**config.mk**
```make
export PLATFORM = ihp-sg13g2
export DESIGN_NAME = mul_share_arb
export DESIGN_NICKNAME = d
export VERILOG_FILES = /design/src/rtl/mul_share_pkg.sv /design/src/rtl/mul_share_arb_mul_shift_add.sv /design/src/rtl/mul_share_arb.sv
export SDC_FILE = /design/constraint.sdc
export NUM_CORES = 1
export LEC_CHECK = 0
export BUFFER_PORTS_ARGS = -buffer_cell sg13g2_buf_2
export CORE_MARGIN = 24
export CORE_UTILIZATION = 50
export DETAILED_ROUTE_END_ITERATION = 10
export PLACE_DENSITY = 0.76
export SYNTH_ARGS = -nofsm -noshare
export SYNTH_HDL_FRONTEND = slang
export SYNTH_HIERARCHICAL = 1
export SYNTH_SLANG_ARGS = --single-unit
```
**constraint.sdc**
```tcl
create_clock -name clk_i -period 3.4 [get_ports clk_i]
set_clock_uncertainty 0.05 [all_clocks]
set_input_delay 0.34 -clock clk_i [delete_from_list [all_inputs] [get_ports clk_i]]
set_output_delay 0.34 -clock clk_i [all_outputs]
set_load 0.005 [all_outputs]
```
**src/rtl/mul_share_pkg.sv**
```systemverilog
// Shared types and helpers for the multiplier-sharing arbiter.
// State encoding, default operand width and the round-robin pick function.
package mul_share_pkg;

    localparam int W_DEF = 8;

    localparam logic [1:0] ST_IDLE = 2'd0;
    localparam logic [1:0] ST_MUL  = 2'd1;
    localparam logic [1:0] ST_DONE = 2'd2;

    typedef enum logic [1:0] {
        S_IDLE = ST_IDLE,
        S_MUL  = ST_MUL,
        S_DONE = ST_DONE
    } state_e;

    // First set bit of req searching upward from ptr, wrapping modulo n (n <= 8).
    function automatic logic [2:0] rr_pick(input logic [7:0] req, input logic [2:0] ptr,
                                           input int unsigned n);
        logic [2:0] pick;
        logic [3:0] idx;
        logic       found;
        pick  = ptr;
        found = 1'b0;
        for (int unsigned i = 0; i < 8; i++) begin
            idx = {1'b0, ptr} + 4'(i);
            if (idx >= 4'(n)) begin
                idx = idx - 4'(n);
            end
            if (!found && (i < n) && req[idx[2:0]]) begin
                pick  = idx[2:0];
                found = 1'b1;
            end
        end
        return pick;
    endfunction

endpackage

```
**src/rtl/mul_share_arb_mul_shift_add.sv**
```systemverilog
// Sequential shift-add multiplier: one multiplier bit per clock, LSB first.
// done_o marks the last bit cycle; y_bo is the product including that bit.
module mul_shift_add
    import mul_share_pkg::*;
#(
    parameter int W = W_DEF
) (
    input  logic           clk_i,
    input  logic           rst_i,
    input  logic           start_i,
    input  logic [W-1:0]   a_bi,
    input  logic [W-1:0]   b_bi,
    output logic           done_o,
    output logic [2*W-1:0] y_bo
);

    localparam int CW = (W > 1) ? $clog2(W) : 1;

    logic [2*W-1:0] acc_q;
    logic [2*W-1:0] acc_d;
    logic [2*W-1:0] a_q;
    logic [W-1:0]   b_q;
    logic [CW-1:0]  cnt_q;
    logic           run_q;

    // a_q is shifted each cycle, which equals adding a << cnt.
    assign acc_d  = acc_q + (b_q[0] ? a_q : '0);
    assign done_o = run_q && (cnt_q == CW'(W - 1));
    assign y_bo   = acc_d;

    always_ff @(posedge clk_i) begin
        if (rst_i) begin
            acc_q <= '0;
            a_q   <= '0;
            b_q   <= '0;
            cnt_q <= '0;
            run_q <= 1'b0;
        end else if (start_i) begin
            acc_q <= '0;
            a_q   <= {{W{1'b0}}, a_bi};
            b_q   <= b_bi;
            cnt_q <= '0;
            run_q <= 1'b1;
        end else if (run_q) begin
            acc_q <= acc_d;
            a_q   <= a_q << 1;
            b_q   <= b_q >> 1;
            cnt_q <= cnt_q + 1'b1;
            if (done_o) begin
                run_q <= 1'b0;
            end
        end
    end

endmodule

```
**src/rtl/mul_share_arb.sv**
```systemverilog
// Round-robin arbiter sharing one shift-add multiplier among N_REQ requesters.
// Optional MUL_ZERO_SKIP_EN: a zero operand skips MUL and acks one cycle after grant.
//   state | meaning
//   IDLE  | arbitrate among req_i, latch operands of the winner
//   MUL   | multiplier stepping, one bit per clock
//   DONE  | ack pulse to grantee, pointer advances on exit
module mul_share_arb
    import mul_share_pkg::*;
#(
    parameter int N_REQ = 2,
    parameter int W     = W_DEF
) (
    input  logic               clk_i,
    input  logic               rst_i,
    input  logic [N_REQ-1:0]   req_i,
    input  logic [N_REQ*W-1:0] a_bi,
    input  logic [N_REQ*W-1:0] b_bi,
    output logic [N_REQ-1:0]   grant_o,
    output logic [N_REQ-1:0]   ack_o,
    output logic [2*W-1:0]     y_bo,
    output logic               busy_o
);

    localparam int PW = (N_REQ > 1) ? $clog2(N_REQ) : 1;

    state_e             state_q, state_d;
    logic [PW-1:0]      ptr_q, ptr_d;
    logic [PW-1:0]      g_q, g_d;
    logic [N_REQ-1:0]   grant_q, grant_d;
    logic [N_REQ-1:0]   ack_q, ack_d;
    logic [2*W-1:0]     y_q, y_d;

    logic [PW-1:0]      pick;
    logic [N_REQ-1:0]   pick_oh;
    logic [W-1:0]       a_sel;
    logic [W-1:0]       b_sel;
    logic               mul_start;
    logic               mul_done;
    logic [2*W-1:0]     mul_y;

    assign pick    = PW'(rr_pick(8'(req_i), 3'(ptr_q), N_REQ));
    assign pick_oh = N_REQ'(1) << pick;
    assign a_sel   = a_bi[int'(pick) * W +: W];
    assign b_sel   = b_bi[int'(pick) * W +: W];

    mul_shift_add #(.W(W)) u_mul (
        .clk_i   (clk_i),
        .rst_i   (rst_i),
        .start_i (mul_start),
        .a_bi    (a_sel),
        .b_bi    (b_sel),
        .done_o  (mul_done),
        .y_bo    (mul_y)
    );

    always_comb begin
        state_d   = state_q;
        ptr_d     = ptr_q;
        g_d       = g_q;
        grant_d   = grant_q;
        ack_d     = '0;
        y_d       = y_q;
        mul_start = 1'b0;
        case (state_q)
            S_IDLE: begin
                if (|req_i) begin
                    g_d     = pick;
                    grant_d = pick_oh;
`ifdef MUL_ZERO_SKIP_EN
                    if ((a_sel == '0) || (b_sel == '0)) begin
                        y_d     = '0;
                        ack_d   = pick_oh;
                        state_d = S_DONE;
                    end else begin
                        mul_start = 1'b1;
                        state_d   = S_MUL;
                    end
`else
                    mul_start = 1'b1;
                    state_d   = S_MUL;
`endif
                end
            end
            S_MUL: begin
                if (mul_done) begin
                    y_d     = mul_y;
                    ack_d   = grant_q;
                    state_d = S_DONE;
                end
            end
            S_DONE: begin
                grant_d = '0;
                ptr_d   = (g_q == PW'(N_REQ - 1)) ? '0 : g_q + 1'b1;
                state_d = S_IDLE;
            end
            default: begin
                grant_d = '0;
                state_d = S_IDLE;
            end
        endcase
    end

    always_ff @(posedge clk_i) begin
        if (rst_i) begin
            state_q <= S_IDLE;
            ptr_q   <= '0;
            g_q     <= '0;
            grant_q <= '0;
            ack_q   <= '0;
            y_q     <= '0;
        end else begin
            state_q <= state_d;
            ptr_q   <= ptr_d;
            g_q     <= g_d;
            grant_q <= grant_d;
            ack_q   <= ack_d;
            y_q     <= y_d;
        end
    end

    assign grant_o = grant_q;
    assign ack_o   = ack_q;
    assign y_bo    = y_q;
    assign busy_o  = (state_q != S_IDLE);

endmodule

```
---- Word level (Yosys, flattened, before mapping) ----
Cells that the tools add are included.
storage, ports and cells
  register bits after elaboration ......... 68
  input bits .............................. 36
  output and inout port bits .............. 21
  word-level logic and storage cells ...... 70
operators by class
  $add $sub $neg .......................... 6
  magnitude comparators ................... 4
  equal/unequal tests ..................... 5
  shift-type cells ........................ 3
  multiplexer cells ....................... 25
  bitwise logic cells ..................... 2
  reduce and logical (&&, ||, !) cells .... 13
operators with widths
  kind                                                                                  count
  8-bit two-way mux                                                                     4
  16-bit by 5-bit indexed part select with 8-bit output                                 2
  16-bit adder                                                                          1
  16-bit two-way mux                                                                    1
  1-bit two-way mux                                                                     11
  3-bit by 4-bit < comparator with 1-bit output (second input constant)                 2
  2-bit case mux with 2 select lines                                                    2
  2-bit AND reduction                                                                   4
  1-bit binary-select mux with 3-bit select                                             2
  2-bit two-way mux                                                                     3
  3-bit two-way mux                                                                     2
  2-bit != test (second input constant)                                                 2
  2-bit nonzero test                                                                    2
  2-bit OR reduction                                                                    2
  3-bit by 1-bit adder with 3-bit output (second input constant)                        1
  3-bit equality test (second input constant)                                           1
  3-bit OR reduction                                                                    1
  1-bit by 2-bit subtractor with 3-bit output (second input constant)                   1
  2-bit by 2-bit subtractor with 3-bit output (second input constant)                   1
  1-bit by 1-bit adder with 2-bit output (second input constant)                        1
  2-bit by 1-bit equality test with 1-bit output (second input constant)                1
  2-bit equality test (second input constant)                                           1
  1-bit by 2-bit greater-or-equal comparator with 1-bit output (second input constant)  1
  2-bit greater-or-equal comparator (second input constant)                             1
  other kinds (6)                                                                       8

---- Logic depth before layout (Yosys ltp) ----
Gate-level depths: netlist (run 1).
  word-level depth ........................ 11
  mapped depth ............................ 16
  mapped depth without buffers ............ 13

---- By module ----
The synthesis (run 1) kept the hierarchy.
modules (own cells, without submodules)
  module         instances  cells an instance  area each (sq um)  sequential area each (sq um)
  mul_shift_add  1          442                6,219.4            2,155.5
  mul_share_arb  1          110                2,320.6            1,175.7

---- Worst setup path before layout (run 1) ----
OpenSTA, ideal clock, no wires.
  path kind ............................... reg2reg
  from .................................... register u_mul.a_q[0]
  to ...................................... register y_q[15] (netlist: y_bo[15])
  library setup time ...................... 125 ps
  arrival time ............................ 1,852 ps
  data required time ...................... 3,225 ps
  slack ................................... 1,373 ps
  cell stages (with the launch flop) ...... 14
  path buffers ............................ 1
  period minus slack after synthesis ...... 2,027 ps
  path through ............................ dfrbpq_1 -> a22oi_1 -> o21ai_1 -> a21oi_2 -> or4_1 -> nand3_1 -> buf_4 -> a221oi_1 -> nor4_2 -> mux2_1 -> a21oi_1 -> xor2_1 -> mux2_2 -> nor2b_1
between the ends
  word-level cells in the longest chain between the ends .. 2
RTL lines
  item                    RTL line                           source
  from (decl)             mul_share_arb_mul_shift_add.sv:21  logic [2*W-1:0] a_q;
  from (signal assigned)  mul_share_arb_mul_shift_add.sv:40  a_q <= {{W{1'b0}}, a_bi};
  from (signal assigned)  mul_share_arb_mul_shift_add.sv:46  a_q <= a_q << 1;
  16-bit two-way mux      mul_share_arb_mul_shift_add.sv:27  assign acc_d = acc_q + (b_q[0] ? a_q : '0);
  16-bit adder            mul_share_arb_mul_shift_add.sv:27
  named net mul_y[15]     mul_share_arb.sv:39                logic [2*W-1:0] mul_y;
  to (signal assigned)    mul_share_arb.sv:117               y_q <= y_d;
  to (decl)               mul_share_arb.sv:31                logic [2*W-1:0] y_q, y_d;
The timed path passes the listed nets, and every way through them passes these cells.
A chain may end at the register's enable or synchronous reset.

---- Final worst setup path (run 1) ----
  from .................................... register u_mul.acc_q[4]
  to ...................................... register y_q[14] (netlist: y_bo[14])
between the ends
  word-level cells in the longest chain between the ends .. 1
RTL lines
  item                    RTL line                           source
  from (decl)             mul_share_arb_mul_shift_add.sv:19  logic [2*W-1:0] acc_q;
  from (signal assigned)  mul_share_arb_mul_shift_add.sv:33  acc_q <= '0;
  from (signal assigned)  mul_share_arb_mul_shift_add.sv:39  acc_q <= '0;
  from (signal assigned)  mul_share_arb_mul_shift_add.sv:45  acc_q <= acc_d;
  16-bit adder            mul_share_arb_mul_shift_add.sv:27
  named net mul_y[14]     mul_share_arb.sv:39
The timed path passes the listed nets, and every way through them passes these cells.

==> impl_metrics.ini, run 1 <==
[clock_network]
clockRootBuffer = buf_4
number_of_buffers_inserted_during_clock_tree_synthesis = 17
insertion_delay_ns = 0.33
numClockSinks = 68
postCtsResizedCells = 0
holdBufCountCts = 0
cts_setup_buffers = 0
cts.reportedPaths.clkPinSlew_ns = 0.03
maximum_clock_path_buffer_count = 2
cts-htree-levels = 4
tritoncts = built

[yosys]
leading_cell_types_by_total_area_after_synthesis = dfrbpq_1, mux2_1, nand2_1
syn-cell-area_sq_um = 8540
number_of_instances_in_the_synthesized_netlist = 552
ys_warn_count = 4
postSynthRegisterBits = 68
synth_top_cell_by_area = dfrbpq_1
synthDistinctLibCells = 41
postSynth.topFlopCell = dfrbpq_1
synth_seq_area_share_pct = 39.0
synth.top_cell.area_share_pct = 39.0
synth.avg_cell_area_sq_um = 15.5

[place]
pre_cts_slack_ns = 1.10
buffer_ports.inserted = 56
place_hpwl_mm = 12.1
globalplace.congestion = 0.536

[power]
fin_total_pwr_w = 0.00185
powerDensity_nw_per_um2 = 192
power.ir.vdd_worst_mv = 2.62
total_leakage_power_nw = 466

[detailed_routing]
avgViaCountPerCell = 5.77
first_iter_violations = 209
via_count = 3994
route.detailed.drc = 0
routed_wirelength_mm = 15.3
post_drt_wl_per_cell_um = 22.1
ant_nets = 0
drt_pass_1_iters = 4

[worst_setup_path]
endpoint_kind = flop
critPathArrivalTime_ns = 2.50
critical_path.startpoint_type = flop
maximum_fanout_along_the_worst_path = 7
crit_required_ns = 3.55
worst-r2r-setup-slack_ns = 1.05
worst-setup-path-type = reg -> reg

[timing]
timing.final.max_slew_violations = 0
max_slew_margin_pct = 87.1
number_of_max_fanout_violations_in_the_final_report = 1
tightestPinTransition_ns = 0.323
post-route-period-util_pct = 69.0
final.setup.worst_slack_ns = 1.05
min_period_ns = 2.35
fmax_ghz = 0.426
report.final.hold_viol_count = 0
unrepaired_setup_endpoints_after_global_routing = false
finalSetupViolations = 0
setup-tns-final_ns = 0

[floorplanning]
floorplan.initialDensity_pct = 52.4
taps = 0
placement_rows = 33
overall_die_width_um = 179
boundaryPins = 57
chipHeight_um = 179
design.core.area_sq_um = 16300
die_area_sq_um = 31900

[job]
cap_viol_max_count = 0

[layout]
drive_above_1_share_pct = 14.7
antenna_cells = 0
area_delta_synth_final_pct = 12.7
fillCellCount = 877
nets = 718
layout.core_utilization_pct = 59.1

[global_route]
maximum_number_of_pins_on_one_net_before_global_route_repair = 17
grt_antenna_before_repair = 0
grt-ovfl-total = 0
grt.total_usage_pct = 6.73
wire_length_of_the_first_global_routing_pass_mm = 25.0
first_global_vias = 4041

[worst_hold_path]
holdCritPathClass = in -> reg

[status]
status = finished, violations left
violated_checks = max-fanout violations
==> power breakdown <==
group          switching (W)  internal (W)
clock network       0.000236      0.000364
logic              0.0000734     0.0000556
registers          0.0000141       0.00111
total               0.000323       0.00153
==> sequential cells by signal, summed over array words and instances, names as in the netlist <==
name	count
u_mul/cnt_q	3
u_mul/b_q	8
ack_o	2
u_mul/a_q	16
u_mul/run_q	1
u_mul/acc_q	16
grant_o	2
g_q	1
y_bo	16
ptr_q	1
state_q	2
==> metrics by stage <==
step / instances / area, sq um / hold WS, ns
after floorplan: 618 / 9020 / 0.223
after global placement: 663 / 9170 / 0.227
after detailed placement: 663 / 9170 / 0.226
after CTS: 692 / 9620 / 0.137
after global routing: 692 / 9620 / 0.135
final: 692 / 9620 / 0.146
==> cells in the final DEF (no fill, tap or decap), types with 7 or more instances in the layout <==
master and count:
inv_1 28, nand2b_1 7, nor2b_1 25, buf_8 16, nand3_1 20, buf_1 36
nor2_1 47, nor3_1 11, xor2_1 10, nand2_1 78, dfrbpq_1 68, a21o_1 8
o21ai_1 25, buf_2 56, xnor2_1 31, a21oi_1 44, a22oi_1 11, mux2_1 37
mux2_2 8, tiehi 68
==> worst max-delay path, stage by stage, from the launching register on <==
cell and delay (ns):
dfrbpq_1 0.24, o21ai_1 0.15, a21o_1 0.20, nor3_1 0.08, nor3_2 0.13, nand3_1 0.31
a22oi_1 0.23, and4_1 0.21, nor4_2 0.05, xnor2_1 0.13, nor2_1 0.09, xor2_1 0.13
mux2_2 0.13, nor2b_1 0.09
==> kinds of logic after synthesis <==
kind of cell / after synthesis / share of synthesized area, %
xor gates and xnor gates: 41 / 6.97
and+or+nand+nor: 236 / 24.5
AOI/OAI and AO/OA: 96 / 11.3
buffers and inverters: 64 / 8.39
other: 2 / 0.170
muxes: 45 / 9.73
DFF: 68 / 39.0
==> area by class of cell <==
type / instances / area, sq um / area share, %
timing repair buffer: 92 / 769 / 7.99
clock inverter: 12 / 65.3 / 0.679
sequential: 68 / 3330 / 34.6
clock buffer: 17 / 392 / 4.07
tie: 68 / 494 / 5.13
inverter: 17 / 94.3 / 0.980
multi-input combinational: 418 / 4480 / 46.5
==> synthesized netlist by cell type, drive strengths merged, types with 4 or more instances <==
| library cell | count |
|---|---|
| nor3 | 12 |
| dfrbpq | 68 |
| a21o | 8 |
| mux2 | 45 |
| buf | 47 |
| nand2b | 7 |
| xnor2 | 31 |
| or2 | 10 |
| o21ai | 25 |
| inv | 17 |
| and4 | 8 |
| and2 | 5 |
| nor2 | 48 |
| or3 | 5 |
| and3 | 5 |
| xor2 | 10 |
| nor2b | 25 |
| nand2 | 79 |
| nand3 | 20 |
| a21oi | 49 |
| a22oi | 11 |
| nor4 | 4 |
==> final timing paths <==
check,start,end,cells after the start
worst max-delay path,u_mul/acc_q[4],y_bo[14],13
worst min-delay path,rst_i,y_bo[0],2
worst max register to register,u_mul/acc_q[4],y_bo[14],13
worst min register to register,grant_o[1],ack_o[1],1
==> routing by layer <==
| metal | global-route usage, % | up-vias | wire length, um |
|---|---|---|---|
| Metal1 | - | 2112 | - |
| Metal2 | 18.1 | 1782 | 8610 |
| Metal3 | 9.58 | 98 | 6160 |
| Metal4 | 0.285 | 2 | 548 |
| Metal5 | 0 | - | 2 |
(Power assumes the default switching activity.)
==> run 2: changes to the inputs <==
- ABC_AREA: default -> 1
- PLACE_DENSITY: 0.76 -> 0.8
- clock period: 3.4 -> 1.9 ns (I/O delays scaled with it)
==> impl_metrics.ini, run 2 <==
[global_route]
grt-ovfl-total = 0
grt_antenna_before_repair = 0
first_global_vias = 3748
grt.total_usage_pct = 6.72
wire_length_of_the_first_global_routing_pass_mm = 22.1
maximum_number_of_pins_on_one_net_before_global_route_repair = 17

[timing]
fmax_ghz = 0.527
post-route-period-util_pct = 99.9
tightestPinTransition_ns = 0.231
finalSetupViolations = 0
min_period_ns = 1.90
unrepaired_setup_endpoints_after_global_routing = true
timing.final.max_slew_violations = 0
number_of_max_fanout_violations_in_the_final_report = 1
hold-worst-slack_ns = 0.0466
max_slew_margin_pct = 90.8
report.final.hold_viol_count = 0

[detailed_routing]
post_drt_wl_per_cell_um = 19.6
route.detailed.drc = 0
avgViaCountPerCell = 5.35
routed_wirelength_mm = 13.3
ant_nets = 0
via_count = 3641
drt_pass_1_iters = 4
first_iter_violations = 176

[yosys]
synth_seq_area_share_pct = 46.8
postSynthRegisterBits = 68
syn-cell-area_sq_um = 7120
synth_commonest_cells = inv_1, dfrbpq_1, o21ai_1
postSynth.topFlopCell = dfrbpq_1
synth-compound-area-share_pct = 15.0
post_synth_xor_area_fraction_pct = 2.65
yosys-mux-area-fraction_pct = 0
synthDistinctLibCells = 30
yosys.cell_count.top_type = inv_1
number_of_instances_in_the_synthesized_netlist = 493
combinational_family_with_the_most_area_after_synthesis = simple AND/OR/NAND/NOR gates
synth.avg_cell_area_sq_um = 14.4
synth.top_cell.area_share_pct = 46.8
synth_top_cell_by_area = dfrbpq_1
ys_warn_count = 4
post_synthesis_share_of_cell_area_spent_on_and_or_nand_and_nor_gates_pct = 26.1
leading_cell_types_by_total_area_after_synthesis = dfrbpq_1, o21ai_1, a21oi_1

[power]
pwr-share-clk_pct = 30.9
power.ir.vdd_worst_mv = 6.36
powerDensity_nw_per_um2 = 390
switching_share_pct = 18.7
power.internal_w = 0.00279
total_leakage_power_nw = 341
combinationalPowerShare_pct = 9.0
power_switching_w = 0.000644
seq_power_share_pct = 60.1

[floorplanning]
die_area_sq_um = 28000
overall_die_width_um = 167
placement_rows = 30
floorplan.initialDensity_pct = 52.7
design.core.area_sq_um = 13500
boundaryPins = 57
taps = 0
chipHeight_um = 167

[status]
violated_checks = max-fanout violations
status = finished, violations left

[worst_hold_path]
holdCritPathClass = in -> reg
min-delay-start = req_i[0]
hold_crit_endpoint = grant_o[0]
depth_of_the_worst_hold_timing_path = 3

[layout]
drive_above_1_share_pct = 21.2
nets = 706
seq_area_sq_um = 3340
area_delta_synth_final_pct = 23.7
final_common_cell = inv_1
multi_input_area_sq_um = 3160
fillCellCount = 712
layout.core_utilization_pct = 65.2
antenna_cells = 0
most-common-layout-cells = inv_1, tiehi, dfrbpq_1, o21ai_1, buf_2
post-route-cell-area_sq_um = 8810

[worst_setup_path]
critical_path.startpoint_type = flop
ff2ff_path_depth = 24
worst-r2r-setup-slack_ns = 0.002
maximum_fanout_along_the_worst_path = 7
endpoint_kind = flop
crit_required_ns = 2.06
worstReg2RegStart = u_mul/b_q[0]
critical_path.reg2reg.endpoint = y_bo[15]
worst-setup-path-type = reg -> reg
critPathArrivalTime_ns = 2.06

[clock_network]
number_of_buffers_inserted_during_clock_tree_synthesis = 17
cts-htree-levels = 4
tritoncts = built
maximum_clock_path_buffer_count = 2
cts.reportedPaths.clkPinSlew_ns = 0.03
clockRootBuffer = buf_4
numClockSinks = 68
insertion_delay_ns = 0.34

[place]
globalplace.congestion = 0.566
buffer_ports.inserted = 56
post_dp_cell_area_sq_um = 8170
place_hpwl_mm = 10.7

[job]
cap_viol_max_count = 0
==> run 2: cell count changes in the layout (fill, tap and decap cells not counted), sizes merged, moves of 23 or more <==
cell | previous run | this run
buf | 109 | 132
xnor2 | 31 | 4
o21ai | 25 | 62
nand2 | 79 | 55
mux2 | 45 | 0
nor3 | 12 | 45
inv | 29 | 83
==> run 2: worst max path at each step <==
| stage | from | end | slack (ns) | cells after the start |
|---|---|---|---|---|
| global placement | u_mul/b_q[0] | y_bo[14] | 0.05 | 21 |
| global route | u_mul/b_q[0] | y_bo[14] | -0.22 | 21 |
| floorplan | u_mul/b_q[0] | y_bo[14] | 0.06 | 22 |
| CTS | u_mul/b_q[0] | y_bo[14] | 0.005 | 21 |
| finish | u_mul/b_q[0] | y_bo[15] | 0.002 | 24 |
| detailed placement | u_mul/b_q[0] | y_bo[14] | -0.09 | 21 |
==> run 2: cell families after synthesis <==
kind of cell | Yosys count
AOI/OAI and AO/OA | 113
DFF | 68
other | 2
xor gates and xnor gates | 13
and+or+nand+nor | 202
buffers and inverters | 95
==> run 2: final cells by class <==
cell class,count,area share [%]
clock inverter,12,0.742
inverter,71,4.61
clock buffer,17,4.45
timing repair buffer,116,10.9
sequential,68,37.9
multi-input combinational,328,35.8
tie,68,5.60
==> run 2: power groups by stage <==
stage	Clock, W	Sequential, W	Combinational (W)
3_3_place_gp	0	0.00208	0.000285
5_1_grt	0.00115	0.00207	0.000353
2_1_floorplan	0	0.00207	0.000214
6_report	0.00106	0.00207	0.000310
4_1_cts	0.00108	0.00207	0.000302
3_5_place_dp	0	0.00208	0.000299
==> run 2: timing repair <==
item,CTS,global route
gates resized for setup,4,11
setup endpoints to repair,3,9
hold buffers,1,0
hold endpoints to repair,1,0
pin swaps,3,10
setup buffers,12,6
==> run 2: worst max-delay path: stages (launching register included) <==
cell	delay, ns
dfrbpq_2	0.21
buf_1	0.07
nand3_1	0.05
nor2b_1	0.15
nand2_1	0.09
nand2_2	0.05
nand2_2	0.04
nand2_2	0.04
nand2_2	0.05
nand2_2	0.04
nand2_2	0.05
nand3_1	0.05
nand3_1	0.10
buf_2	0.11
nand2_2	0.04
nand2_2	0.05
nand2_2	0.04
nand2_2	0.05
nand2_2	0.04
nand3_1	0.10
nand2_2	0.06
nand3_1	0.09
nand2_2	0.06
nor2_2	0.03
nor3_2	0.06
==> run 2: through the flow <==
| stage | cells | setup slack [ns] | total power (W) | setup TNS (ns) |
|---|---|---|---|---|
| floorplan | 559 | 0.0603 | 0.00228 | 0 |
| global placement | 634 | 0.0518 | 0.00237 | 0 |
| detailed placement | 634 | -0.0884 | 0.00238 | -0.157 |
| CTS | 676 | 0.00521 | 0.00345 | 0 |
| global route | 680 | -0.223 | 0.00358 | -1.43 |
| finish | 680 | 0.00206 | 0.00344 | 0 |
==> run 2: metal layers <==
| layer | GRT usage (%) | wire, um |
|---|---|---|
| Metal5 | 0.0375 | 55 |
| Metal4 | 0.0317 | 324 |
| Metal3 | 10.8 | 5950 |
| Metal2 | 16.6 | 6970 |
==> run 3: changes to the inputs <==
- CORE_MARGIN: 24 -> 20
- SETUP_SLACK_MARGIN: default -> 0.5
==> impl_metrics.ini, run 3 (synthesized netlist as in run 2, its figures left out) <==
[power]
switching_share_pct = 19.4
power_switching_w = 0.000674
pwr-share-clk_pct = 30.8
power.internal_w = 0.00281
power.ir.vdd_worst_mv = 4.53
combinationalPowerShare_pct = 9.8
total_leakage_power_nw = 326
powerDensity_nw_per_um2 = 375
seq_power_share_pct = 59.4

[timing]
finalSetupViolations = 16
unrepaired_setup_endpoints_after_global_routing = true
number_of_max_fanout_violations_in_the_final_report = 1
report.final.hold_viol_count = 0
min_period_ns = 2.08
timing.final.max_slew_violations = 0
fmax_ghz = 0.480
max_slew_margin_pct = 90.1
tightestPinTransition_ns = 0.248
post-route-period-util_pct = 110
final.setup.worst_slack_ns = -0.181

[detailed_routing]
avgViaCountPerCell = 5.51
first_iter_violations = 287
post_drt_wl_per_cell_um = 21.1
via_count = 4007
routed_wirelength_mm = 15.3
routed-wl-metal4_mm = 1.24
dr.max_layer_used = Metal5
metal2Wirelength_mm = 8.00
route.detailed.drc = 0
drt_pass_1_iters = 4
metal3RoutedLength_mm = 6.11
ant_nets = 0

[global_route]
first_global_vias = 3753
grt-ovfl-total = 0
maximum_number_of_pins_on_one_net_before_global_route_repair = 17
grt_antenna_before_repair = 0
wire_length_of_the_first_global_routing_pass_mm = 22.8
grt.total_usage_pct = 7.80

[worst_setup_path]
timing.critical_path.mode_cell = nand2_2
crit_required_ns = 2.06
critical_path.startpoint_type = flop
endpoint_kind = flop
crit_chain = nand3_1 > o21ai_1 > nand2_2 > nand2_2 > nand2_2 > nand2_2 > nand2_2 > nand2_2 > nand2_2 > nand3_1 > nand3_1 > nand3_1 > nand3_1 > nand2_1 > nand3_1 > nand2_1 > nand2_2 > xnor2_1 > inv_1 > nor2_2 > nor3_2
maximum_fanout_along_the_worst_path = 5
critical-path-slowest-cell = dfrbpq_2
worst_path_largest_cell_delay_ns = 0.22
critPathArrivalTime_ns = 2.24
worst-setup-path-type = reg -> reg

[place]
placed_cells = 633
post_dp_cell_area_sq_um = 8170
globalplace.congestion = 0.578
place_hpwl_mm = 10.6
buffer_ports.inserted = 56

[layout]
nets = 753
drive_above_1_share_pct = 25.0
antenna_cells = 0
final_common_cell = buf_1
post-route-cell-area_sq_um = 9280
fin_cells = 727
most-common-layout-cells = buf_1, buf_2, inv_1, tiehi, dfrbpq_1
layout.core_utilization_pct = 68.7
area_delta_synth_final_pct = 30.3

[floorplanning]
floorplan.initialDensity_pct = 52.7
placement_rows = 30
design.core.area_sq_um = 13500
boundaryPins = 57
overall_die_width_um = 159
taps = 0
die_area_sq_um = 25400
chipHeight_um = 159

[clock_network]
number_of_buffers_inserted_during_clock_tree_synthesis = 17
clockRootBuffer = buf_4
tritoncts = built
numClockSinks = 68
cts-htree-levels = 4
maximum_clock_path_buffer_count = 2
cts.reportedPaths.clkPinSlew_ns = 0.03
insertion_delay_ns = 0.34

[status]
violated_checks = max-fanout violations, negative setup slack
status = finished, violations left

[worst_hold_path]
holdCritPathClass = in -> reg

[job]
cap_viol_max_count = 0
[run 3: changes by cell type in the layout (fill, tap and decap cells not counted), sizes merged]
| cell | change |
|---|---|
| buf | +47 |
[run 3: worst max-delay path, delay by kind of cell (launching register included)]
kind / cells / cell delay, ns
compound gates: 1 / 0.18
buf+inv: 1 / 0.05
simple gates: 18 / 1.33
xor+xnor: 1 / 0.10
flops: 1 / 0.22
[run 3: stage by stage]
| stage | hold slack, ns | TNS (ns) | worst slack [ns] | power (W) |
|---|---|---|---|---|
| floorplan | 0.196 | 0 | 0.0827 | 0.00228 |
| global placement | 0.232 | 0 | 0.0627 | 0.00237 |
| detailed placement | 0.229 | -0.0567 | -0.0457 | 0.00238 |
| CTS | 0.0286 | 0 | 0.0355 | 0.00346 |
| global route | 0.0182 | -4.16 | -0.313 | 0.00360 |
| finish | 0.0331 | -2.29 | -0.181 | 0.00348 |
[run 3: cell type report]
type	instances	area [sq um]
fillers	638	4220
flip-flops and latches	68	3330
multi-input cells	328	3230
repair buffers	163	1350
tie cells	68	494
inverters	71	414
clock buffers	17	392
clock inverters	12	65.3
[run 3: path summary, 6_finish.rpt]
check          startpoint          to  slack [ns]  depth (start not counted)
max          u_mul/b_q[0]    y_bo[14]       -0.18                         21
min              req_i[0]  grant_o[0]        0.03                          3
max reg2reg  u_mul/b_q[0]    y_bo[14]       -0.18                         21
min reg2reg    grant_o[0]    ack_o[0]        0.23                          1
[run 3: layer usage]
| metal | up-vias | track usage [%] |
|---|---|---|
| Metal5 | - | 0 |
| Metal1 | 2048 | - |
| Metal2 | 1766 | 20.0 |
| Metal3 | 191 | 11.8 |
| Metal4 | 2 | 0.498 |
[run 3: repair_timing]
action / CTS / global route
resized for setup: 12 / 39
setup buffers: 51 / 13
hold buffers: 1 / 0
hold endpoints to repair: 2 / 0
setup endpoints to repair: 29 / 55
pin swaps: 14 / 18
[run 3: power groups by stage]
stage	sequential [W]	combinational (W)	clock (W)
2_1_floorplan	0.00207	0.000214	0
3_3_place_gp	0.00208	0.000290	0
3_5_place_dp	0.00208	0.000301	0
4_1_cts	0.00207	0.000311	0.00109
5_1_grt	0.00207	0.000377	0.00115
6_report	0.00207	0.000341	0.00107
